$ cat src/rtl/instruction_fetch.sv
// Instruction fetch unit: a single-outstanding-request fetcher that walks the
// PC sequentially, holds one fetched word for the decoder, and restarts on
// branch/jump redirects, discarding any response that belongs to the old path.

package rriscv_pkg;
    parameter int XLEN = 32;
endpackage

module instruction_fetch #(
    parameter int               XLEN     = rriscv_pkg::XLEN,
    parameter logic [XLEN-1:0]  RESET_PC = '0
) (
    input  logic            clk_i,
    input  logic            rst_ni,
    // instruction memory
    output logic            imem_req_o,
    output logic [XLEN-1:0] imem_addr_o,
    input  logic            imem_gnt_i,
    input  logic            imem_rvalid_i,
    input  logic [XLEN-1:0] imem_rdata_i,
    // control flow
    input  logic            redirect_i,
    input  logic [XLEN-1:0] redirect_pc_i,
    // decoder side
    output logic [XLEN-1:0] instruction_o,
    output logic [XLEN-1:0] pc_o,
    output logic            valid_o,
    input  logic            ready_i,
    output logic            misaligned_o
);

    // REQ: request pending, WAIT: granted and awaiting data,
    // FULL: word held for the decoder, DROP: awaiting a response to throw away
    typedef enum logic [1:0] {
        S_REQ  = 2'd0,
        S_WAIT = 2'd1,
        S_FULL = 2'd2,
        S_DROP = 2'd3
    } state_t;

    state_t          state_q, state_d;
    logic [XLEN-1:0] pc_q, pc_d;
    logic [XLEN-1:0] instr_q;
    logic [XLEN-1:0] pc_out_q;
    logic            misaligned_q;
    logic            capture;
    logic            req_raw;
    logic            valid_raw;
    logic [XLEN-1:0] redirect_target;
    logic [XLEN-1:0] pc_plus4;

    // Redirect targets are forced word-aligned; low bits only feed misaligned_o.
    assign redirect_target = {redirect_pc_i[XLEN-1:2], 2'b00};
    assign pc_plus4        = pc_q + XLEN'(4);

    // State register
    always_ff @(posedge clk_i) begin
        if (!rst_ni) begin
            state_q <= S_REQ;
        end else begin
            state_q <= state_d;
        end
    end

    // Next-state, next-pc and handshake decode; redirect wins over every other event
    always_comb begin
        state_d   = state_q;
        pc_d      = pc_q;
        capture   = 1'b0;
        req_raw   = 1'b0;
        valid_raw = 1'b0;
        case (state_q)
            S_REQ: begin
                req_raw = !redirect_i;
                if (redirect_i) begin
                    pc_d = redirect_target;
                end else if (imem_gnt_i) begin
                    state_d = S_WAIT;
                end
            end
            S_WAIT: begin
                if (redirect_i) begin
                    pc_d    = redirect_target;
                    // a response arriving with the redirect is already the stale one
                    state_d = imem_rvalid_i ? S_REQ : S_DROP;
                end else if (imem_rvalid_i) begin
                    capture = 1'b1;
                    state_d = S_FULL;
                end
            end
            S_FULL: begin
                valid_raw = !redirect_i;
                if (redirect_i) begin
                    pc_d    = redirect_target;
                    state_d = S_REQ;
                end else if (ready_i) begin
                    pc_d    = pc_plus4;
                    state_d = S_REQ;
                end
            end
            S_DROP: begin
                if (redirect_i) begin
                    pc_d = redirect_target;
                end
                if (imem_rvalid_i) begin
                    state_d = S_REQ;
                end
            end
            default: begin
                state_d = S_REQ;
            end
        endcase
    end

    // Fetch PC and the held instruction/PC pair presented to the decoder
    always_ff @(posedge clk_i) begin
        if (!rst_ni) begin
            pc_q     <= RESET_PC;
            instr_q  <= '0;
            pc_out_q <= RESET_PC;
        end else begin
            pc_q <= pc_d;
            if (capture) begin
                instr_q  <= imem_rdata_i;
                pc_out_q <= pc_q;
            end
        end
    end

    // One-cycle misaligned-target flag, registered off the redirect
    always_ff @(posedge clk_i) begin
        if (!rst_ni) begin
            misaligned_q <= 1'b0;
        end else begin
            misaligned_q <= redirect_i & (|redirect_pc_i[1:0]);
        end
    end

    // Handshakes are held low for the whole reset cycle, whatever the state register holds
    assign imem_req_o    = rst_ni & req_raw;
    assign valid_o       = rst_ni & valid_raw;
    assign imem_addr_o   = pc_q;
    assign instruction_o = instr_q;
    assign pc_o          = pc_out_q;
    assign misaligned_o  = misaligned_q;

endmodule

$ cat config.mk
export PLATFORM = ihp-sg13g2
export DESIGN_NAME = instruction_fetch
export DESIGN_NICKNAME = d
export VERILOG_FILES = /design/src/rtl/instruction_fetch.sv
export SDC_FILE = /design/constraint.sdc
export NUM_CORES = 1
export LEC_CHECK = 0
export ABC_CLOCK_PERIOD_IN_PS = 1400
export BUFFER_PORTS_ARGS = -buffer_cell sg13g2_buf_2
export CELL_PAD_IN_SITES_DETAIL_PLACEMENT = 1
export CELL_PAD_IN_SITES_GLOBAL_PLACEMENT = 2
export CORE_AREA = 20 20 191 194
export DETAILED_ROUTE_END_ITERATION = 7
export DIE_AREA = 0 0 211 214
export PLACE_DENSITY_LB_ADDON = 0.15
export SYNTH_ARGS = -nofsm -noshare
export SYNTH_HDL_FRONTEND = slang
export SYNTH_SLANG_ARGS = --single-unit
export TNS_END_PERCENT = 1
$ cat constraint.sdc
create_clock -name clk_i -period 1.4 [get_ports clk_i]
set_clock_uncertainty 0.15 [all_clocks]
set_input_delay 0.07 -clock clk_i [delete_from_list [all_inputs] [get_ports clk_i]]
set_output_delay 0.07 -clock clk_i [all_outputs]
set_load 0.02 [all_outputs]
==> insert_results.sql, run 1 <==
INSERT INTO impl_metrics (metric_group, metric, value, unit) VALUES
('status', 'status', 'finished, violations left', ''),
('status', 'violated_checks', 'max-fanout violations, negative setup slack', ''),
('hold_path', 'min_from', 'redirect_i', ''),
('critical_path', 'timing.critical_path.to_type', 'flip-flop', ''),
('clock_network', 'clk_root_buffer_cell', 'buf_8', ''),
('sta', 'fanout_violations', '1', ''),
('die', 'dieArea', '0.0452', 'sq mm'),
('clock_network', 'tritoncts.num_buffers', '17', ''),
('layout', 'layout.filler_cells', '1992', ''),
('critical_path', 'reg2regPathDepth', '7', ''),
('routing', 'dr_total_vias', '4503', ''),
('sta', 'period_minus_slack', '1430', 'ps'),
('routing', 'drtAntennaViolNets', '0', ''),
('sta', 'setup_ws', '-33.9', 'ps'),
('die', 'die-width', '211', 'um'),
('critical_path', 'worst_r2r_endpoint', 'imem_addr_o[26]$_SDFFE_PN0P_', ''),
('die', 'top_level_ports', '169', ''),
('sta', 'max_slew.worst_pin.slew', '281', 'ps'),
('critical_path', 'worstSetupPathType', 'flip-flop to flip-flop', ''),
('layout', 'multi_input_area', '0.00360', 'sq mm'),
('global_route', 'gr-usage-all-layers', '7.35', '%'),
('critical_path', 'setup.reg_to_reg.worst_slack', '-30', 'ps'),
('routing', 'routed_length_per_instance', '27.7', 'um'),
('synth', 'synth_cells', '474', ''),
('synth', 'synth-seq-area-share', '53.8', '%'),
('power_and_ir_drop', 'ir_drop', '3.64', 'mV'),
('routing', 'dr.max_layer_used', 'Metal4', ''),
('routing', 'routed-wl-metal3', '11.1', 'mm'),
('place', 'dp.final_hpwl', '19.3', 'mm'),
('routing', 'via_per_inst', '5.05', ''),
('clock_network', 'cts_max_path_buffers', '2', ''),
('routing', 'routed-wl-metal4', '103', 'um'),
('power_and_ir_drop', 'powerDensity', '533', 'mW/mm^2'),
('synth', 'synthesized_flop_and_latch_total', '95', ''),
('routing', 'drc_errors', '0', ''),
('layout', 'layout.area.seq', '0.00466', 'sq mm'),
('global_route', 'first_global_vias', '5173', ''),
('synth', 'post_synth_instance_area', '0.00865', 'sq mm'),
('sta', 'drv_slew', '0', ''),
('critical_path', 'r2r_start', 'imem_addr_o[5]$_SDFFE_PN0P_', ''),
('sta', 'maxClockFrequency', '0.697', 'GHz'),
('global_route', 'grt_first_pass_wirelength', '37.1', 'mm'),
('sta', 'rsz_0062_raised_after_global_routing', 'yes', ''),
('sta', 'finalCritPeriodShare', '102', '%'),
('power_and_ir_drop', 'totalPowerFinal', '7110', 'uW'),
('sta', 'maxSlewHeadroom', '88.8', '%'),
('place', 'placed_area', '0.0111', 'sq mm'),
('layout', 'final_nets', '949', ''),
('hold_path', 'min_path_cells', '5', ''),
('global_route', 'global_route.overflow_total', '0', ''),
('layout', 'final_cell_area', '0.0134', 'sq mm'),
('routing', 'routed_wl', '24.7', 'mm'),
('routing', 'detail_route.wirelength.metal2', '13.5', 'mm'),
('hold_path', 'hold_end', 'imem_addr_o[5]$_SDFFE_PN0P_', ''),
('global_route', 'grt_max_degree', '17', ''),
('layout', 'mostFrequentLayoutCells', '181 x buf_2, 95 x tiehi, 91 x dfrbpq_1', ''),
('synth', 'synth_cell_type_count', '32', ''),
('sta', 'timing.final.hold_violations', '0', ''),
('synth', 'avgSynthCellArea', '18.3', 'sq um'),
('place', 'routabilityCongestion', '0.547', ''),
('sta', 'final-setup-viol-count', '3', ''),
('clock_network', 'cts_tree', 'done', ''),
('die', 'design.core.area', '0.0290', 'sq mm'),
('sta', 'hold-worst-slack', '21.0', 'ps'),
('clock_network', 'cts_sinks', '95', ''),
('flow_run', 'max_cap_viol_count', '0', ''),
('power_and_ir_drop', 'p_leak', '0.994', 'uW'),
('die', 'die-height', '214', 'um'),
('critical_path', 'path_max_fanout', '8', ''),
('synth', 'ys_warn_count', '1', ''),
('clock_network', 'htree_num_levels', '4', '');
## what timing repair did
item	4_1_cts	5_1_grt
pin swaps	10	4
gates resized for setup	7	9
gates cloned	0	0
setup endpoints to repair	12	56
hold buffers	75	0
setup buffers	6	6
hold endpoints to repair	67	0
## worst reg2reg max path: stages (launching register included)
cell and delay, ps:
dfrbpq_1 200, nand3_1 130, or4_1 250, buf_4 110, nor4_2 140, buf_1 110, nand2b_1 60, a221oi_1 130
## registers in the layout, summed over array words and instances, names as in the netlist
signal	cells
imem_addr_o	30
instruction_o	32
misaligned_o	1
pc_o	30
state_q	2
## through the flow
| step | TNS [ps] | utilization [%] | setup slack (ps) | instances |
|---|---|---|---|---|
| after CTS | -28.1 | 45.8 | -24.8 | 885 |
| final | -45.4 | 46.1 | -33.9 | 891 |
| after global placement | -19.9 | 38.4 | -19.9 | 773 |
| after floorplan | -0.351 | - | -0.351 | 571 |
| after detailed placement | -50.1 | 38.4 | -33.6 | 773 |
| after global routing | -1390 | 46.1 | -103 | 891 |
## worst max path at each step
stage	startpoint	to	slack, ps	depth (start not counted)
detailed placement	state_q[1]$_SDFFE_PN0P_	imem_addr_o[25]$_SDFFE_PN0P_	-30	5
floorplan	imem_addr_o[16]$_SDFFE_PN0P_	imem_addr_o[25]$_SDFFE_PN0P_	-0.4	6
finish	imem_addr_o[5]$_SDFFE_PN0P_	imem_addr_o[26]$_SDFFE_PN0P_	-30	7
global route	imem_addr_o[7]$_SDFFE_PN0P_	imem_addr_o[26]$_SDFFE_PN0P_	-100	7
CTS	imem_addr_o[5]$_SDFFE_PN0P_	imem_addr_o[25]$_SDFFE_PN0P_	-20	6
global placement	imem_addr_o[13]$_SDFFE_PN0P_	imem_addr_o[22]$_SDFFE_PN0P_	-20	6
## where the power goes
part           internal, uW  switching, uW  total (uW)
combinational           306            303         609
clock                  1820            883        2700
sequential             3770           34.3        3800
## synth_stat cells (all sizes together) (10+ instances only)
master | count | area share (%)
a21oi | 34 | 3.6
and2 | 69 | 7.2
buf | 42 | 4.2
dfrbpq | 95 | 54
inv | 11 | 0.69
mux2 | 54 | 11
nand2 | 18 | 1.5
nand3 | 14 | 1.5
nor2 | 34 | 2.9
nor3 | 12 | 1.3
nor4 | 10 | 1.6
o21ai | 29 | 3.0
## cells by family after synthesis
group / count (synthesis) / synth area share (%)
XOR/XNOR: 12 / 2.01
AND/OR/NAND/NOR: 182 / 19.2
flip-flops: 95 / 53.8
other: 2 / 0.168
buffers and inverters: 53 / 4.84
multiplexers: 54 / 11.3
AO/OA/AOI/OAI: 76 / 8.62
## layout make-up
cell class,count,area share [%]
sequential,95,34.9
timing repair buffer,331,25.9
inverter,11,0.448
clock buffer,30,6.32
tie,99,5.38
multi-input combinational,324,27.0
clock inverter,1,0.0408
## layer usage
metal | up-vias | GRT usage, %
Metal1 | 2427 | -
Metal2 | 2056 | 18.4
Metal3 | 20 | 11.8
Metal4 | 0 | 0
Metal5 | - | 0
Power figures use the tool's default switching activity.
==> inputs of run 2 (changes only) <==
--- a/config.mk
+++ b/config.mk
@@ -9,9 +9,11 @@
 export BUFFER_PORTS_ARGS = -buffer_cell sg13g2_buf_2
 export CELL_PAD_IN_SITES_DETAIL_PLACEMENT = 1
 export CELL_PAD_IN_SITES_GLOBAL_PLACEMENT = 2
-export CORE_AREA = 20 20 191 194
+export CORE_AREA = 20 20 189 192
+export CTS_BUF_LIST = sg13g2_buf_4
 export DETAILED_ROUTE_END_ITERATION = 7
-export DIE_AREA = 0 0 211 214
+export DIE_AREA = 0 0 209 212
+export GPL_TIMING_DRIVEN = 0
 export PLACE_DENSITY_LB_ADDON = 0.15
 export SYNTH_ARGS = -nofsm -noshare
 export SYNTH_HDL_FRONTEND = slang
==> insert_results.sql, run 2 (synthesized netlist as in run 1, its figures left out) <==
INSERT INTO impl_metrics (metric_group, metric, value, unit) VALUES
('critical_path', 'timing.critical_path.to_type', 'flip-flop', ''),
('sta', 'final-setup-viol-count', '19', ''),
('power_and_ir_drop', 'powerDensity', '424', 'mW/mm^2'),
('die', 'n_tap_cell', '0', ''),
('sta', 'rsz_0062_raised_after_global_routing', 'yes', ''),
('routing', 'drt_iter0_drc', '243', ''),
('sta', 'hold-worst-slack', '47.1', 'ps'),
('critical_path', 'worst_r2r_endpoint', 'imem_addr_o[23]$_SDFFE_PN0P_', ''),
('die', 'initial_utilization', '30.9', '%'),
('critical_path', 'worstSetupPathType', 'flip-flop to flip-flop', ''),
('routing', 'via_per_inst', '5.17', ''),
('layout', 'mostFrequentLayoutCells', '177 x buf_2, 95 x tiehi, 91 x buf_1', ''),
('sta', 'fanout_violations', '1', ''),
('place', 'dp.final_hpwl', '20.4', 'mm'),
('critical_path', 'critical_path_capture_point', 'imem_addr_o[23]$_SDFFE_PN0P_', ''),
('layout', 'layout.filler_cells', '1953', ''),
('power_and_ir_drop', 'p_leak', '0.929', 'uW'),
('global_route', 'gr-usage-all-layers', '8.24', '%'),
('routing', 'drc_errors', '0', ''),
('global_route', 'grt_first_pass_wirelength', '40.4', 'mm'),
('routing', 'routed_length_per_instance', '29.7', 'um'),
('power_and_ir_drop', 'pwr-share-clk', '20.8', '%'),
('hold_path', 'hold_path.class', 'input port to flip-flop', ''),
('clock_network', 'cts_max_path_buffers', '2', ''),
('die', 'dieArea', '0.0443', 'sq mm'),
('critical_path', 'cp-startpoint', 'imem_addr_o[10]$_SDFFE_PN0P_', ''),
('critical_path', 'critPathMostFrequentCell', 'buf_1', ''),
('power_and_ir_drop', 'ir_drop', '3.78', 'mV'),
('clock_network', 'clkLatencyLatePin', '310', 'ps'),
('routing', 'routed-wl-metal4', '493', 'um'),
('sta', 'timing.final.hold_violations', '0', ''),
('clock_network', 'clk_root_buffer_cell', 'buf_4', ''),
('flow_run', 'max_cap_viol_count', '0', ''),
('sta', 'tns', '-975', 'ps'),
('critical_path', 'cpPeakStageDelay', '280', 'ps'),
('routing', 'drtPass1Iterations', '4', ''),
('critical_path', 'r2r_start', 'imem_addr_o[10]$_SDFFE_PN0P_', ''),
('sta', 'maxClockFrequency', '0.648', 'GHz'),
('sta', 'max_slew.worst_pin.slew', '269', 'ps'),
('status', 'violated_checks', 'max-fanout violations, negative setup slack', ''),
('global_route', 'number_of_antenna_violations_at_the_first_check_in_global_routing', '0', ''),
('critical_path', 'critPathLaunchType', 'flip-flop', ''),
('die', 'die-width', '209', 'um'),
('power_and_ir_drop', 'pwr-share-seq', '68.1', '%'),
('power_and_ir_drop', 'sw_frac_of_total', '18.6', '%'),
('layout', 'number_of_diodes', '0', ''),
('critical_path', 'cp_data_arrival_time', '1570', 'ps'),
('critical_path', 'cp_data_required_time', '1430', 'ps'),
('layout', 'largest_register_ffs', '32', ''),
('layout', 'stdcell_count', '918', ''),
('critical_path', 'crit_chain', 'nand3_1, buf_1, or4_1, buf_8, buf_1, nor3_2, and3_1, a221oi_1', ''),
('global_route', 'grt_max_degree', '17', ''),
('place', 'number_of_buffers_inserted_by_port_buffering', '161', ''),
('critical_path', 'cp_slowest_cell', 'or4_1', ''),
('place', 'placed_cells', '757', ''),
('clock_network', 'cts_sinks', '95', ''),
('routing', 'dr_total_vias', '4742', ''),
('routing', 'routed-wl-metal3', '12.1', 'mm'),
('routing', 'detail_route.wirelength.metal2', '14.7', 'mm'),
('die', 'design.core.area', '0.0280', 'sq mm'),
('global_route', 'global_route.overflow_total', '0', ''),
('place', 'routabilityCongestion', '0.578', ''),
('layout', 'mostFrequentLayoutCell', 'buf_2', ''),
('die', 'die-height', '212', 'um'),
('critical_path', 'setup.reg_to_reg.worst_slack', '-140', 'ps'),
('power_and_ir_drop', 'p_sw', '1040', 'uW'),
('sta', 'period_minus_slack', '1540', 'ps'),
('status', 'status', 'finished, violations left', ''),
('critical_path', 'reg2regPathDepth', '8', ''),
('die', 'top_level_ports', '169', ''),
('sta', 'maxSlewHeadroom', '89.3', '%'),
('global_route', 'first_global_vias', '5233', ''),
('layout', 'drive_above_1_share', '26.8', '%'),
('sta', 'finalCritPeriodShare', '110', '%'),
('sta', 'drv_slew', '0', ''),
('layout', 'finished_core_util', '47.1', '%'),
('place', 'preCtsSetupSlack', '-359', 'ps'),
('clock_network', 'tritoncts.num_buffers', '17', ''),
('power_and_ir_drop', 'power_frac_comb', '11.2', '%'),
('layout', 'final_nets', '975', ''),
('layout', 'multi_input_area', '0.00366', 'sq mm'),
('sta', 'setup_ws', '-143', 'ps'),
('layout', 'layout.area.seq', '0.00469', 'sq mm'),
('clock_network', 'clk_pin_slew', '60', 'ps'),
('power_and_ir_drop', 'p_int', '4550', 'uW'),
('routing', 'routed_wl', '27.2', 'mm'),
('routing', 'drtAntennaViolNets', '0', ''),
('die', 'std_cell_rows', '44', ''),
('clock_network', 'htree_num_levels', '4', ''),
('clock_network', 'cts_tree', 'done', ''),
('critical_path', 'path_max_fanout', '8', ''),
('layout', 'syn_to_final_growth', '52.5', '%');
[run 2: metrics by stage]
step           cell area [sq um]  power, uW
2_1_floorplan               9380       4090
3_3_place_gp               10800       4290
3_5_place_dp               11000       4320
4_1_cts                    12900       5620
5_1_grt                    13200       5810
6_report                   13200       5590
[run 2: worst min-delay path by stage]
stage,startpoint,end,slack [ps],depth (start not counted)
floorplan,redirect_pc_i[18],imem_addr_o[18]$_SDFFE_PN0P_,20,2
global placement,redirect_pc_i[18],imem_addr_o[18]$_SDFFE_PN0P_,90,3
detailed placement,redirect_pc_i[18],imem_addr_o[18]$_SDFFE_PN0P_,100,3
CTS,redirect_i,imem_addr_o[31]$_SDFFE_PN0P_,10,5
global route,redirect_i,imem_addr_o[31]$_SDFFE_PN0P_,50,5
finish,redirect_i,imem_addr_o[31]$_SDFFE_PN0P_,50,5
[run 2: routing by layer]
metal | GRT usage [%] | part of all wire (%)
Metal2 | 20.4 | 54
Metal3 | 13.2 | 44
Metal5 | 0 | 0
Metal4 | 0.312 | 1.8
[run 2: power by group through the flow]
stage               logic (uW)  clock network [uW]  registers, uW
floorplan                  204                   0           3880
detailed placement         459                   0           3860
finish                     624                1160           3810
CTS                        596                1210           3810
global route               684                1320           3810
global placement           437                   0           3860
[run 2: worst max-delay path, delay by kind of cell (launching register included)]
kind | cells | cell delay (ps)
flip-flops | 1 | 220
AO/OA/AOI/OAI | 1 | 60
buffers and inverters | 3 | 310
AND/OR/NAND/NOR | 4 | 680
[run 2: final cells by class]
class / instances / area share, %
tie: 99 / 5.44
multi-input combinational: 324 / 27.8
sequential: 95 / 35.5
timing repair buffer: 321 / 25.9
inverter: 11 / 0.454
buffer: 36 / 2.39
clock inverter: 15 / 0.619
clock buffer: 17 / 1.87
[run 2: timing repair]
item,4_1_cts,5_1_grt
gates resized for setup,41,22
endpoints found under the setup margin,91,72
setup buffers,39,22
cloned,0,0
endpoints found under the hold margin,69,0
pin swaps,18,10
hold buffers,74,0
==> inputs of run 3 (changes only) <==
--- a/config.mk
+++ b/config.mk
@@ -5,16 +5,17 @@
 export SDC_FILE = /design/constraint.sdc
 export NUM_CORES = 1
 export LEC_CHECK = 0
-export ABC_CLOCK_PERIOD_IN_PS = 1400
+export ABC_CLOCK_PERIOD_IN_PS = 1550
 export BUFFER_PORTS_ARGS = -buffer_cell sg13g2_buf_2
 export CELL_PAD_IN_SITES_DETAIL_PLACEMENT = 1
 export CELL_PAD_IN_SITES_GLOBAL_PLACEMENT = 2
-export CORE_AREA = 20 20 189 192
+export CORE_AREA = 18 18 179 182
 export CTS_BUF_LIST = sg13g2_buf_4
 export DETAILED_ROUTE_END_ITERATION = 7
-export DIE_AREA = 0 0 209 212
+export DIE_AREA = 0 0 197 200
 export GPL_TIMING_DRIVEN = 0
 export PLACE_DENSITY_LB_ADDON = 0.15
+export SLEW_MARGIN = 20
 export SYNTH_ARGS = -nofsm -noshare
 export SYNTH_HDL_FRONTEND = slang
 export SYNTH_SLANG_ARGS = --single-unit
==> constraint.sdc (replaced) <==
create_clock -name clk_i -period 1.55 [get_ports clk_i]
set_clock_uncertainty 0.15 [all_clocks]
set_input_delay 0.0775 -clock clk_i [delete_from_list [all_inputs] [get_ports clk_i]]
set_output_delay 0.0775 -clock clk_i [all_outputs]
set_load 0.02 [all_outputs]
==> insert_results.sql, run 3 (synthesized netlist as in run 1, its figures left out) <==
INSERT INTO impl_metrics (metric_group, metric, value, unit) VALUES
('status', 'violated_checks', 'max-fanout violations', ''),
('die', 'die-width', '197', 'um'),
('clock_network', 'tritoncts.num_buffers', '17', ''),
('sta', 'maxClockFrequency', '0.657', 'GHz'),
('critical_path', 'worstSetupPathType', 'flip-flop to flip-flop', ''),
('routing', 'drtAntennaViolNets', '0', ''),
('routing', 'routed_wl', '25.2', 'mm'),
('global_route', 'groute.layer.metal4.usage', '0.218', '%'),
('critical_path', 'critical_path.n_buffers_inverters', '3', ''),
('sta', 'final-setup-viol-count', '0', ''),
('clock_network', 'cts_max_path_buffers', '2', ''),
('critical_path', 'critPathTopFamily', 'simple AND/OR/NAND/NOR gates', ''),
('die', 'dieArea', '0.0394', 'sq mm'),
('layout', 'number_of_diodes', '0', ''),
('die', 'design.core.area', '0.0261', 'sq mm'),
('critical_path', 'cp_data_required_time', '1570', 'ps'),
('critical_path', 'cp_slowest_cell', 'dfrbpq_2', ''),
('sta', 'max_slew.worst_pin.slew', '273', 'ps'),
('global_route', 'global_route.overflow_total', '0', ''),
('sta', 'timing.final.hold_violations', '0', ''),
('routing', 'via_per_inst', '5.10', ''),
('layout', 'mostFrequentLayoutCell', 'buf_2', ''),
('global_route', 'grt.metal3_usage', '13.4', '%'),
('critical_path', 'timing.critical_path.to_type', 'flip-flop', ''),
('clock_network', 'clkLatencyLatePin', '310', 'ps'),
('layout', 'syn_to_final_growth', '46.7', '%'),
('global_route', 'number_of_antenna_violations_at_the_first_check_in_global_routing', '0', ''),
('routing', 'drtPass1Iterations', '4', ''),
('place', 'placed_area', '0.0110', 'sq mm'),
('global_route', 'gr-usage-all-layers', '8.64', '%'),
('sta', 'finalCritPeriodShare', '98.2', '%'),
('power_and_ir_drop', 'ir_drop', '3.97', 'mV'),
('global_route', 'global_route_layer_with_the_greatest_usage', 'Metal2', ''),
('place', 'dp.final_hpwl', '19.3', 'mm'),
('sta', 'rsz_0062_raised_after_global_routing', 'yes', ''),
('critical_path', 'cp_data_arrival_time', '1540', 'ps'),
('sta', 'fanout_violations', '1', ''),
('layout', 'multi_input_area', '0.00360', 'sq mm'),
('sta', 'period_minus_slack', '1520', 'ps'),
('routing', 'dr_total_vias', '4404', ''),
('clock_network', 'clk_root_buffer_cell', 'buf_4', ''),
('critical_path', 'critPathMostFrequentCell', 'buf_8', ''),
('sta', 'tns', '0', 'ps'),
('clock_network', 'cts_sinks', '95', ''),
('place', 'preCtsSetupSlack', '-173', 'ps'),
('global_route', 'groute.layer.metal2.usage', '22.0', '%'),
('place', 'routabilityCongestion', '0.532', ''),
('layout', 'drive_above_1_share', '25.3', '%'),
('critical_path', 'crit_chain', 'buf_8, nand3_1, buf_4, or4_1, buf_8, nor4_2, nand2b_1, a221oi_1', ''),
('die', 'std_cell_rows', '43', ''),
('critical_path', 'path_max_fanout', '8', ''),
('critical_path', 'cpPeakStageDelay', '210', 'ps'),
('global_route', 'grt_first_pass_wirelength', '37.3', 'mm'),
('global_route', 'grt_max_degree', '17', ''),
('sta', 'maxSlewHeadroom', '89.1', '%'),
('hold_path', 'hold_path.class', 'input port to flip-flop', ''),
('layout', 'layout.area.seq', '0.00466', 'sq mm'),
('clock_network', 'clk_pin_slew', '60', 'ps'),
('sta', 'hold-worst-slack', '38.6', 'ps'),
('layout', 'final_nets', '935', ''),
('routing', 'routed_length_per_instance', '29.2', 'um'),
('power_and_ir_drop', 'p_leak', '0.837', 'uW'),
('sta', 'setup_ws', '28.5', 'ps'),
('flow_run', 'max_cap_viol_count', '0', ''),
('clock_network', 'cts_tree', 'done', ''),
('die', 'top_level_ports', '169', ''),
('global_route', 'first_global_vias', '4869', ''),
('routing', 'drt_iter0_drc', '139', ''),
('critical_path', 'critPathLaunchType', 'flip-flop', ''),
('routing', 'drc_errors', '0', ''),
('power_and_ir_drop', 'powerDensity', '388', 'mW/mm^2'),
('die', 'die-height', '200', 'um'),
('layout', 'layout.filler_cells', '1803', ''),
('layout', 'mostFrequentLayoutCells', '176 x buf_2, 95 x tiehi, 89 x dfrbpq_1', ''),
('power_and_ir_drop', 'totalPowerFinal', '4930', 'uW'),
('status', 'status', 'finished, violations left', ''),
('sta', 'drv_slew', '0', ''),
('die', 'n_tap_cell', '0', ''),
('layout', 'largest_register_ffs', '32', ''),
('layout', 'final_cell_area', '0.0127', 'sq mm'),
('place', 'number_of_buffers_inserted_by_port_buffering', '161', ''),
('clock_network', 'htree_num_levels', '4', ''),
('die', 'initial_utilization', '33.2', '%');
## run 3: metrics by stage
step	utilization [%]	cells
after floorplan	-	571
after global placement	41.5	732
after detailed placement	42.2	757
after CTS	48.0	850
after global routing	48.7	864
final	48.7	864
## run 3: worst paths after layout
path,from,to,slack [ps],depth (start not counted)
setup / recovery,imem_addr_o[2]$_SDFFE_PN0P_,imem_addr_o[26]$_SDFFE_PN0P_,30,8
hold / removal,redirect_i,imem_addr_o[31]$_SDFFE_PN0P_,40,5
setup reg to reg,imem_addr_o[2]$_SDFFE_PN0P_,imem_addr_o[26]$_SDFFE_PN0P_,30,8
hold reg to reg,pc_o[31]$_SDFFE_PN0P_,pc_o[31]$_SDFFE_PN0P_,160,2
## run 3: what timing repair did
item	4_1_cts	5_1_grt
setup buffers	1	14
pin swaps	6	14
hold buffers	75	0
endpoints found under the setup margin	63	69
gates resized for setup	8	17
endpoints found under the hold margin	69	0
## run 3: worst min-delay path, cell delays in order
cell	delay (ps)
buf_1	100
inv_1	80
nand3_1	50
a21oi_1	70
a21o_1	80
## run 3: final cells by class
| cell class | count | area share, % |
|---|---|---|
| Clock buffer | 17 | 1.94 |
| Clock inverter | 1 | 0.0429 |
| Buffer | 41 | 2.93 |
| Sequential cell | 95 | 36.8 |
| Tie cell | 99 | 5.66 |
| Multi-Input combinational cell | 324 | 28.3 |
| Inverter | 11 | 0.472 |
| Timing Repair Buffer | 276 | 23.8 |
## run 3: report_power, final
part	switching [uW]	total (uW)	internal [uW]
Combinational	255	529	274
Clock	555	958	403
Sequential	52.4	3440	3390
## run 3: metal layers
layer,up-vias,share of wire (%),routed length [um]
Metal1,2384,-,-
Metal2,1967,54,13600
Metal3,53,44,11100
Metal4,0,2.1,541
Metal5,-,0,0
